[src/rtl/mmio_bridge_ctrl.sv]
// MCS IO-bus to MMIO slot bridge: registers one bus access, strobes the decoded slot for one
// cycle, then returns io_ready with the selected slot's read data. Fixed 2-cycle latency.
module mmio_bridge_ctrl #(
    parameter int          NUM_SLOTS   = 32,
    parameter logic [7:0]  BRIDGE_BASE = 8'hC0
) (
    input  logic                          clk,
    input  logic                          reset,
    input  logic                          io_addr_strobe,
    input  logic                          io_read_strobe,
    input  logic                          io_write_strobe,
    input  logic [31:0]                   io_address,
    input  logic [3:0]                    io_byte_enable,
    input  logic [31:0]                   io_write_data,
    output logic [31:0]                   io_read_data,
    output logic                          io_ready,
    output logic [NUM_SLOTS-1:0]          slot_cs_array,
    output logic                          slot_read,
    output logic                          slot_write,
    output logic [4:0]                    slot_reg_addr,
    output logic [31:0]                   slot_wr_data,
    input  logic [NUM_SLOTS-1:0][31:0]    slot_rd_data_arr
);
    localparam int IDX_W = $clog2(NUM_SLOTS);

    typedef enum logic [1:0] {IDLE, ACCESS, ACK} state_t;

    state_t               state_reg;
    logic                 write_reg;
    logic                 in_range_reg;
    logic [IDX_W-1:0]     idx_reg;
    logic [NUM_SLOTS-1:0] cs_decode;
    logic                 req;
    logic                 hit;
    logic [IDX_W-1:0]     idx;

    // Byte enables and the don't-care address bits are intentionally not decoded.
    logic unused_bits;
    assign unused_bits = ^{io_byte_enable, io_address[23:12], io_address[1:0]};

    assign req = io_addr_strobe && (io_read_strobe || io_write_strobe);
    assign hit = (io_address[31:24] == BRIDGE_BASE);
    assign idx = io_address[7 +: IDX_W];

    generate
        for (genvar gi = 0; gi < NUM_SLOTS; gi++) begin : g_cs
            assign cs_decode[gi] = hit && (idx == IDX_W'(gi));
        end
    endgenerate

    always_ff @(posedge clk or posedge reset) begin
        if (reset) begin
            state_reg     <= IDLE;
            write_reg     <= 1'b0;
            in_range_reg  <= 1'b0;
            idx_reg       <= '0;
            io_ready      <= 1'b0;
            io_read_data  <= 32'd0;
            slot_cs_array <= '0;
            slot_read     <= 1'b0;
            slot_write    <= 1'b0;
            slot_reg_addr <= 5'd0;
            slot_wr_data  <= 32'd0;
        end else begin
            case (state_reg)
                IDLE: begin
                    io_ready <= 1'b0;
                    if (req) begin
                        // Write wins when both strobes are high.
                        slot_cs_array <= cs_decode;
                        slot_write    <= io_write_strobe;
                        slot_read     <= !io_write_strobe;
                        slot_reg_addr <= io_address[6:2];
                        slot_wr_data  <= io_write_data;
                        write_reg     <= io_write_strobe;
                        in_range_reg  <= hit;
                        idx_reg       <= idx;
                        state_reg     <= ACCESS;
                    end
                end
                ACCESS: begin
                    slot_cs_array <= '0;
                    slot_read     <= 1'b0;
                    slot_write    <= 1'b0;
                    io_ready      <= 1'b1;
                    io_read_data  <= (!write_reg && in_range_reg) ? slot_rd_data_arr[idx_reg] : 32'd0;
                    state_reg     <= ACK;
                end
                ACK: begin
                    io_ready  <= 1'b0;
                    state_reg <= IDLE;
                end
                default: begin
                    state_reg <= IDLE;
                end
            endcase
        end
    end
endmodule

[config.mk]
export PLATFORM = asap7
export DESIGN_NAME = mmio_bridge_ctrl
export DESIGN_NICKNAME = d
export VERILOG_FILES = /design/src/rtl/mmio_bridge_ctrl.sv
export SDC_FILE = /design/constraint.sdc
export NUM_CORES = 1
export LEC_CHECK = 0
export BUFFER_PORTS_ARGS = -buffer_cell BUFx2_ASAP7_75t_R
export CELL_PAD_IN_SITES_DETAIL_PLACEMENT = 1
export CELL_PAD_IN_SITES_GLOBAL_PLACEMENT = 1
export CORE_AREA = 1.2 1.2 39.7 39.9
export CORNER = TC
export DETAILED_ROUTE_END_ITERATION = 10
export DIE_AREA = 0 0 40.9 41.1
export GPL_TIMING_DRIVEN = 1
export PLACE_DENSITY = 0.56
export REMOVE_ABC_BUFFERS = 1
export SYNTH_ARGS = -nofsm -noshare
export SYNTH_HDL_FRONTEND = slang
export SYNTH_SLANG_ARGS = --single-unit
[constraint.sdc]
# times in ps, capacitances in fF
create_clock -name clk -period 500 [get_ports clk]
set_clock_uncertainty 10 [all_clocks]
set_input_delay 100 -clock clk [delete_from_list [all_inputs] [get_ports clk]]
set_output_delay 100 -clock clk [all_outputs]
set_load 0.5 [all_outputs]
==> results by group, run 1 <==
Clocking
  • Post-CTS Hold Fix Bufs: 0
  • Setup repair bufs after CTS: 0
  • CTS Buf Count: 17
  • Sinks on Clock Net: 113
  • Max Root-Sink Buffers: 2
  • Worst skew pair latency: 88 ps
  • CTS tree: done
  • Clock root buffer: BUFx8
  • Clock transition at the registers of the reported paths: 14 ps
  • Htree depth: 4
  • Post-cts resize count: 0

Timing
  • Period minus WS final: 453 ps
  • Actual slew at the worst max-slew pin: 227 ps
  • Fin crit share: 0.906
  • Max Slew Vio Count: 0
  • Final WS setup: 47.2 ps
  • Final setup fails: 0
  • Relative slew slack: 0.292
  • RSZ-0062 raised after global routing: no
  • Final Hold Viols: 0
  • Fmax achieved: 2210 MHz
  • WHS: 34.2 ps

Critical path
  • CP Max Fanout: 28
  • Worst EP arrival: 503 ps
  • WS Path Type: reg2reg
  • Reg2Reg Capture Point: io_read_data[18]
  • Crit path capture: io_read_data[18]
  • Critical R2R Launch: idx_reg[1]
  • Reg2Reg Depth: 7
  • Crit path from: idx_reg[1]
  • Crit path capture type: register
  • CP required: 550 ps
  • Flop-to-flop setup slack: 47 ps
  • Startpoint Class: register

Cells and area
  • Finished Cell Area: 345 µm²
  • Filler cells: 8473
  • Layout cell share with drive strength beyond 1: 0.529
  • Most frequent cells in the layout: 1182 x BUFx2, 592 x INVx1, 452 x NAND2x1, 448 x OA211x2, 139 x OR3x1
  • N_diodes: 0
  • Regs by FF count: io_read_data (32), slot_cs_array (32), slot_wr_data (32)
  • Core Util, Final: 0.234
  • Nets: 4743
  • Most common cell after layout, fill and taps aside: BUFx2
  • Synth-to-Final Area Change: 40.6%

Yosys
  • Fraction of the yosys area taken by sequential cells: 0.174
  • Syn_area_per_cell: 0.0997 µm²
  • Netlist cell types: 31
  • Synth warnings: 1
  • Cell area after synthesis: 246 µm²
  • Flops & latches, synth: 113
  • Post-Syn Instances: 2464

Placement
  • Placed cell area: 338 µm²
  • HPWL Detailed: 12500 µm
  • Port-buffer cells: 1182
  • Gp weighted congestion: 0.617
  • Dpl ws: 58.6 ps

Routing
  • M3 routed WL: 5940 µm
  • M4 wire length: 2100 µm
  • First drt pass iteration count: 4
  • Final wirelength: 15100 µm
  • M2 Wirelength: 5510 µm
  • Vias/cell: 7.20
  • Vias: 28900
  • Detailed router's first-iteration violation count: 476
  • DR WL/cell: 3.75 µm
  • # DRC: 0
  • Antenna Nets Post-Route: 0

Power
  • Pint: 1.18 mW
  • LEAKAGE: 277 nW
  • Clk pwr share: 0.200
  • Max IR drop VDD: 1.95 mV
  • Pwr/cell area: 6130 nW/µm²
  • Design Power: 2.11 mW
  • Switch share: 0.443
  • NetSw: 0.937 mW
  • Comb power frac: 0.689
  • Seq pwr share: 0.111

Die
  • I/O Pins: 1201
  • Die ar.: 1680 µm²
  • Rows: 142
  • Core ar.: 1470 µm²
  • Chip width: 40.9 µm
  • Die Ht: 41.1 µm
  • Starting density of the core: 0.167

Global route
  • First-pass GRT wire length: 19700 µm
  • Largest net degree at the start of global routing: 77
  • GRT Overall Usage: 0.103
  • GRT Residual Overflow: 0
  • Vias in the first global route: 26700

Flow run
  • Max_cap viols: 0

Worst hold path
  • Worst min path class: in2async

Outcome
  • Status: complete, no violations
critical path, cell delays in order, from the launching register on:
cell,delay [ps]
DFFASRHQNx1,81
INVx3,37
AND2x2,43
BUFx3,29
OA211x2,72
OR5x1,57
NAND3x1,26
AO32x2,31
metal layers:
metal,part of all wire,GRT usage
M7,0,0
M6,0,0
M5,0.10,0.0625
M4,0.14,0.0635
M3,0.39,0.174
M2,0.37,0.213
cells in the mapped netlist (all sizes together):
cell type	n	area share
OA21	47	0.020
AND2	73	0.026
OR5	32	0.015
OA211	448	0.21
OR2	46	0.016
INV	598	0.11
AND3	1	0.00036
AO22	32	0.017
AOI21	31	0.015
TIEHI	1	0.00018
BUF	216	0.077
NAND2	452	0.16
DFFASRHQN	113	0.17
NOR2	3	0.0013
OR3	139	0.050
NAND3	32	0.021
OAI22	33	0.020
AO21	97	0.035
AO221	1	0.00059
AO32	31	0.016
OR4	34	0.014
OAI21	4	0.0019
power by group through the flow:
stage	logic (mW)	registers, mW	clock network [mW]
2_1_floorplan	0.882	0.300	0
3_3_place_gp	1.45	0.238	0
3_5_place_dp	1.46	0.239	0
4_1_cts	1.46	0.235	0.437
5_1_grt	1.53	0.236	0.447
6_report	1.46	0.235	0.424
worst min-delay path by stage:
stage	startpoint	slack, ps	cells past startpoint	endpoint
2_1_floorplan	in_range_reg	44	1	in_range_reg
3_3_place_gp	in_range_reg	45	1	in_range_reg
3_5_place_dp	in_range_reg	46	1	in_range_reg
4_1_cts	io_write_strobe	15	2	slot_write
5_1_grt	reset	30	2	slot_wr_data[4]
6_report	reset	34	2	slot_wr_data[4]
metrics by stage:
step,instances,setup TNS (ps)
6_report,4014,0
3_5_place_dp,3983,0
2_1_floorplan,2360,-150994
4_1_cts,4014,0
3_3_place_gp,3983,0
5_1_grt,4014,0
cell families (layout without fill, tap and decap cells):
kind of cell           count (synthesis)  count (layout)  synth area share
buffers and inverters                814            1896             0.184
and+or+nand+nor                      812             812             0.305
AOI/OAI and AO/OA                    724             724             0.336
DFF                                  113             113             0.174
other                                  1             113          0.000178
cell type report:
| class | instances | area [µm²] | share of cell area |
|---|---|---|---|
| clock buffers | 19 | 5.72 | 0.0166 |
| clock inverters | 12 | 2.01 | 0.00583 |
| inverters | 598 | 26.4 | 0.0765 |
| multi-input cells | 1536 | 158 | 0.456 |
| flip-flops and latches | 113 | 42.8 | 0.124 |
| well taps | 356 | 10.4 | 0.0301 |
| tie cells | 113 | 4.94 | 0.0143 |
| repair buffers | 1267 | 95.5 | 0.276 |
Power figures use the tool's default switching activity.
==> run 2, diff against run 1 <==
--- a/config.mk
+++ b/config.mk
@@ -8,10 +8,10 @@
 export BUFFER_PORTS_ARGS = -buffer_cell BUFx2_ASAP7_75t_R
 export CELL_PAD_IN_SITES_DETAIL_PLACEMENT = 1
 export CELL_PAD_IN_SITES_GLOBAL_PLACEMENT = 1
-export CORE_AREA = 1.2 1.2 39.7 39.9
+export CORE_AREA = 1.2 1.2 39.8 40
 export CORNER = TC
 export DETAILED_ROUTE_END_ITERATION = 10
-export DIE_AREA = 0 0 40.9 41.1
+export DIE_AREA = 0 0 41 41.2
 export GPL_TIMING_DRIVEN = 1
 export PLACE_DENSITY = 0.56
 export REMOVE_ABC_BUFFERS = 1
==> run 2 against run 1 <==
Against the previous run: die area up 0.49%; worst setup slack better by 13 ps; cell area down 0.32%.
==> results by group, run 2 (synthesis gave the netlist of run 1 again) <==
Routing
  • Antenna Nets Post-Route: 0
  • # DRC: 0
  • DR WL/cell: 3.81 µm
  • Vias/cell: 7.20
  • Vias: 28900
  • Final wirelength: 15300 µm
  • Detailed router's first-iteration violation count: 569
  • First drt pass iteration count: 4

Outcome
  • Status: complete, no violations

Cells and area
  • Filler cells: 8553
  • Most common cell after layout, fill and taps aside: BUFx2
  • Synth-to-Final Area Change: 40.2%
  • N_diodes: 0
  • Most frequent cells in the layout: 1182 x BUFx2, 592 x INVx1, 452 x NAND2x1, 448 x OA211x2, 139 x OR3x1
  • Non-Filler Instances: 4008
  • Regs by FF count: io_read_data (32), slot_cs_array (32), slot_wr_data (32)
  • Finished Cell Area: 344 µm²
  • Nets: 4734
  • Layout cell share with drive strength beyond 1: 0.528

Timing
  • Relative slew slack: 0.258
  • Actual slew at the worst max-slew pin: 237 ps
  • Max Slew Vio Count: 0
  • Period minus WS final: 439 ps
  • WHS: 6.63 ps
  • Final setup fails: 0
  • Fin crit share: 0.879
  • Final Hold Viols: 0
  • RSZ-0062 raised after global routing: no
  • Fmax achieved: 2280 MHz

Critical path
  • Worst stage delay on the critical path: 85 ps
  • Worst EP arrival: 499 ps
  • Critical Path Most Common Cell: BUFx3
  • CP Max Fanout: 34
  • Crit-path slowest cell: DFFASRHQNx1
  • Cell Chain, Critical Path: BUFx3, AND2x4, BUFx3, OA211x2, OR4x1, AOI21x1, AO32x1
  • Critical path's top delay family: simple AND/OR/NAND/NOR gates
  • CP Buf/Inv Count: 2
  • CP required: 560 ps
  • WS Path Type: reg2reg
  • Reg2Reg Depth: 7
  • Flop-to-flop setup slack: 61 ps
  • Crit path capture type: register
  • Startpoint Class: register
  • Worst path depth: 7

Placement
  • Placed Cells: 3976
  • Port-buffer cells: 1182
  • Gp weighted congestion: 0.619
  • HPWL Detailed: 12600 µm
  • Placed cell area: 337 µm²

Clocking
  • Htree depth: 4
  • Setup repair bufs after CTS: 0
  • Post-cts resize count: 0
  • CTS Buf Count: 17
  • Worst skew pair latency: 93 ps
  • Max Root-Sink Buffers: 2
  • CTS tree: done
  • Sinks on Clock Net: 113
  • Clock transition at the registers of the reported paths: 17 ps
  • Clock root buffer: BUFx8
  • Post-CTS Hold Fix Bufs: 0

Die
  • Rows: 143
  • Starting density of the core: 0.165
  • I/O Pins: 1201
  • Chip width: 41 µm
  • Die Ht: 41.2 µm
  • Core ar.: 1490 µm²
  • Die ar.: 1690 µm²

Power
  • Clk pwr share: 0.205
  • Design Power: 2.12 mW
  • LEAKAGE: 276 nW
  • Pint: 1.16 mW
  • Max IR drop VDD: 2.84 mV
  • Switch share: 0.452
  • NetSw: 0.959 mW
  • Seq pwr share: 0.110
  • Comb power frac: 0.686
  • Pwr/cell area: 6170 nW/µm²

Global route
  • GRT Overall Usage: 0.104
  • First-pass GRT wire length: 19900 µm
  • Vias in the first global route: 26700
  • GRT Residual Overflow: 0
  • Largest net degree at the start of global routing: 103

Flow run
  • Max_cap viols: 0

Worst hold path
  • Worst min path class: in2async
## run 2: cell count changes in the layout (fill, tap and decap cells not counted), sizes merged
| cell | previous run | this run |
|---|---|---|
| INV | 606 | 611 |
| CKINVDC | 4 | 2 |
| BUF | 1286 | 1275 |
## run 2: power by group through the flow
stage	registers, mW	logic, mW	clock network, mW
after detailed placement	0.238	1.46	0
after global placement	0.237	1.46	0
after global routing	0.234	1.53	0.457
after floorplan	0.300	0.882	0
after CTS	0.234	1.46	0.444
final	0.233	1.46	0.434
## run 2: worst paths after layout
path / start / endpoint
min reg2reg: in_range_reg / in_range_reg
min in group clk: io_write_strobe / slot_write
max: idx_reg[1] / io_read_data[27]
min: reset / slot_wr_data[9]
max in group asynchronous: reset / slot_wr_data[3]
max reg2reg: idx_reg[1] / io_read_data[27]
## run 2: area by class of cell
type	instances	area [µm²]	area share
multi-input combinational	1536	158	0.458
timing repair buffer	1258	94.6	0.275
tie	113	4.94	0.0144
inverter	598	26.4	0.0767
tap	358	10.4	0.0303
clock inverter	15	2.17	0.00631
clock buffer	17	5.31	0.0154
sequential	113	42.8	0.124
## run 2: routing by layer
layer | GRT usage | vias up | wire (µm)
M1 | - | 10500 | -
M2 | 0.219 | 15300 | 5660
M3 | 0.170 | 2313 | 5840
M4 | 0.0715 | 781 | 2280
M5 | 0.0581 | 8 | 1470
M6 | 0 | 0 | 0
M7 | 0 | - | 0
## run 2: worst register-to-register path: cells and delay by family, from the launching register on
kind	cells	stage delay, ps
buffers and inverters	2	115
AOI/OAI and AO/OA	3	102
and+or+nand+nor	2	112
DFF	1	85
## run 2: metrics by stage
stage,utilization,TNS [ps],worst slack [ps]
floorplan,-,-150994,-4582
global placement,0.226,0,53.4
detailed placement,0.226,0,51.4
CTS,0.231,0,47.1
global route,0.231,0,43.2
finish,0.231,0,60.6
==> run 3, diff against run 2 <==
==> constraint.sdc (replaced) <==
# times in ps, capacitances in fF
create_clock -name clk -period 410 [get_ports clk]
set_clock_uncertainty 10 [all_clocks]
set_input_delay 82 -clock clk [delete_from_list [all_inputs] [get_ports clk]]
set_output_delay 82 -clock clk [all_outputs]
set_load 0.5 [all_outputs]
==> run 3 against run 2 <==
Against the previous run: the run now ends with setup timing unresolved; maximum frequency grew 6.6%; final cell count up 0.82%; combinational power is 25% higher; sequential share of layout area down 0.18 points; utilization increased by 0.34 points; critical endpoint is now io_read_data[28]; largest power group unchanged.
==> results by group, run 3 (synthesis gave the netlist of run 1 again) <==
Flow run
  • Max_cap viols: 0

Worst hold path
  • Hold endpoint: slot_reg_addr[4]
  • Hold path cells: 3
  • Worst min path class: in2reg
  • Hold path start: io_address[6]

Timing
  • Fin Setup TNS: -2.24 ps
  • Final WS setup: -2.24 ps
  • Max Slew Vio Count: 0
  • Final Hold Viols: 0
  • Period minus WS final: 412 ps
  • Final setup fails: 1
  • Actual slew at the worst max-slew pin: 203 ps
  • Fmax achieved: 2430 MHz
  • Relative slew slack: 0.365
  • RSZ-0062 raised after global routing: yes
  • Fin crit share: 1.01

Critical path
  • CP required: 455 ps
  • Critical R2R Launch: idx_reg[1]
  • Reg2Reg Capture Point: io_read_data[28]
  • Flop-to-flop setup slack: -2 ps
  • Worst EP arrival: 457 ps
  • CP Max Fanout: 36
  • Startpoint Class: register
  • Reg2Reg Depth: 7
  • WS Path Type: reg2reg
  • Crit path capture type: register

Power
  • LEAKAGE: 283 nW
  • Pwr/cell area: 7570 nW/µm²
  • Clk pwr share: 0.202
  • Design Power: 2.64 mW
  • Max IR drop VDD: 3.11 mV
  • NetSw: 1.17 mW
  • Pint: 1.47 mW
  • Seq pwr share: 0.107
  • Switch share: 0.442
  • Comb power frac: 0.690

Global route
  • Vias in the first global route: 26800
  • GRT Overall Usage: 0.105
  • Largest net degree at the start of global routing: 68
  • First-pass GRT wire length: 20100 µm
  • GRT Residual Overflow: 0

Clocking
  • Clock root buffer: BUFx8
  • Worst skew pair latency: 96 ps
  • CTS tree: done
  • Htree depth: 4
  • Clock transition at the registers of the reported paths: 15 ps
  • CTS Buf Count: 17
  • Max Root-Sink Buffers: 2
  • Sinks on Clock Net: 113

Cells and area
  • Most frequent cells in the layout: 1184 x BUFx2, 592 x INVx1, 452 x NAND2x1, 448 x OA211x2, 139 x OR3x1
  • Regs by FF count: io_read_data (32), slot_cs_array (32), slot_wr_data (32)
  • Finished Cell Area: 349 µm²
  • N_diodes: 0
  • Most common cell after layout, fill and taps aside: BUFx2
  • Synth-to-Final Area Change: 42.2%
  • Nets: 4767
  • Layout cell share with drive strength beyond 1: 0.532
  • Core Util, Final: 0.235

Routing
  • Antenna Nets Post-Route: 0
  • Detailed router's first-iteration violation count: 569
  • Final wirelength: 15400 µm
  • DR WL/cell: 3.81 µm
  • # DRC: 0
  • Vias: 28800
  • First drt pass iteration count: 6
  • Vias/cell: 7.12

Placement
  • HPWL Detailed: 12800 µm
  • Port-buffer cells: 1182
  • Gp weighted congestion: 0.627
  • Placed cell area: 340 µm²

Die
  • Die Ht: 41.2 µm
  • Starting density of the core: 0.165
  • I/O Pins: 1201
  • Rows: 143
  • Chip width: 41 µm
  • Core ar.: 1490 µm²
  • Die ar.: 1690 µm²

Outcome
  • Violated checks: setup timing
  • Status: finished, violations left
[run 3: cell types whose count changed in the layout (fill, tap and decap cells not counted), sizes merged]
cell     before   now
CKINVDC       2     4
BUF        1275  1310
INV         611   607
[run 3: power groups by stage]
| stage | sequential, mW | clock, mW | combinational [mW] |
|---|---|---|---|
| after floorplan | 0.357 | 0 | 1.00 |
| after global placement | 0.289 | 0 | 1.82 |
| after detailed placement | 0.290 | 0 | 1.82 |
| after CTS | 0.285 | 0.548 | 1.83 |
| after global routing | 0.285 | 0.562 | 1.92 |
| final | 0.284 | 0.535 | 1.82 |
[run 3: worst max-delay path by stage]
stage                    start          endpoint  slack [ps]  cells past startpoint
finish              idx_reg[1]  io_read_data[28]          -2                      7
detailed placement  idx_reg[0]  io_read_data[11]          12                      8
floorplan           idx_reg[0]  io_read_data[10]       -4672                      5
global placement    idx_reg[0]  io_read_data[11]           9                      8
global route        idx_reg[1]   io_read_data[6]          -3                      7
CTS                 idx_reg[0]  io_read_data[11]           6                      8
[run 3: cell type report]
type | instances | area, µm²
multi-input cells | 1536 | 158
flip-flops and latches | 113 | 42.8
clock buffers | 19 | 5.72
well taps | 358 | 10.4
clock inverters | 13 | 2.27
repair buffers | 1291 | 99.0
fillers | 8669 | 1140
tie cells | 113 | 4.94
inverters | 598 | 26.4
[run 3: worst max-delay path, stage by stage (launching register included)]
cell         delay [ps]
DFFASRHQNx1          68
BUFx6f               30
BUFx3                45
OA211x2              66
OR3x1                37
AO21x1               35
NAND3x1              20
AO32x1               26
[run 3: per-stage QoR]
stage / cells / hold slack (ps) / setup slack [ps]
final: 4041 / 13.6 / -2.24
after global routing: 4041 / 7.25 / -3.25
after CTS: 4036 / 8.69 / 6.17
after detailed placement: 4002 / 46.2 / 11.5
after global placement: 4002 / 45.6 / 8.79
after floorplan: 2360 / 43.8 / -4672
[run 3: routing by layer]
metal	GRT usage	routed length, µm	up-vias
M1	-	-	10500
M2	0.221	5750	15200
M3	0.172	5930	2299
M4	0.0689	2230	755
M5	0.0612	1490	10
M6	0	0	2
M7	0	0	-
[run 3: timing repair]
item	CTS	global route
setup endpoints to repair	0	14
resized for setup	0	9
endpoints found under the hold margin	5	0
hold buffers	2	0
setup buffers	0	5
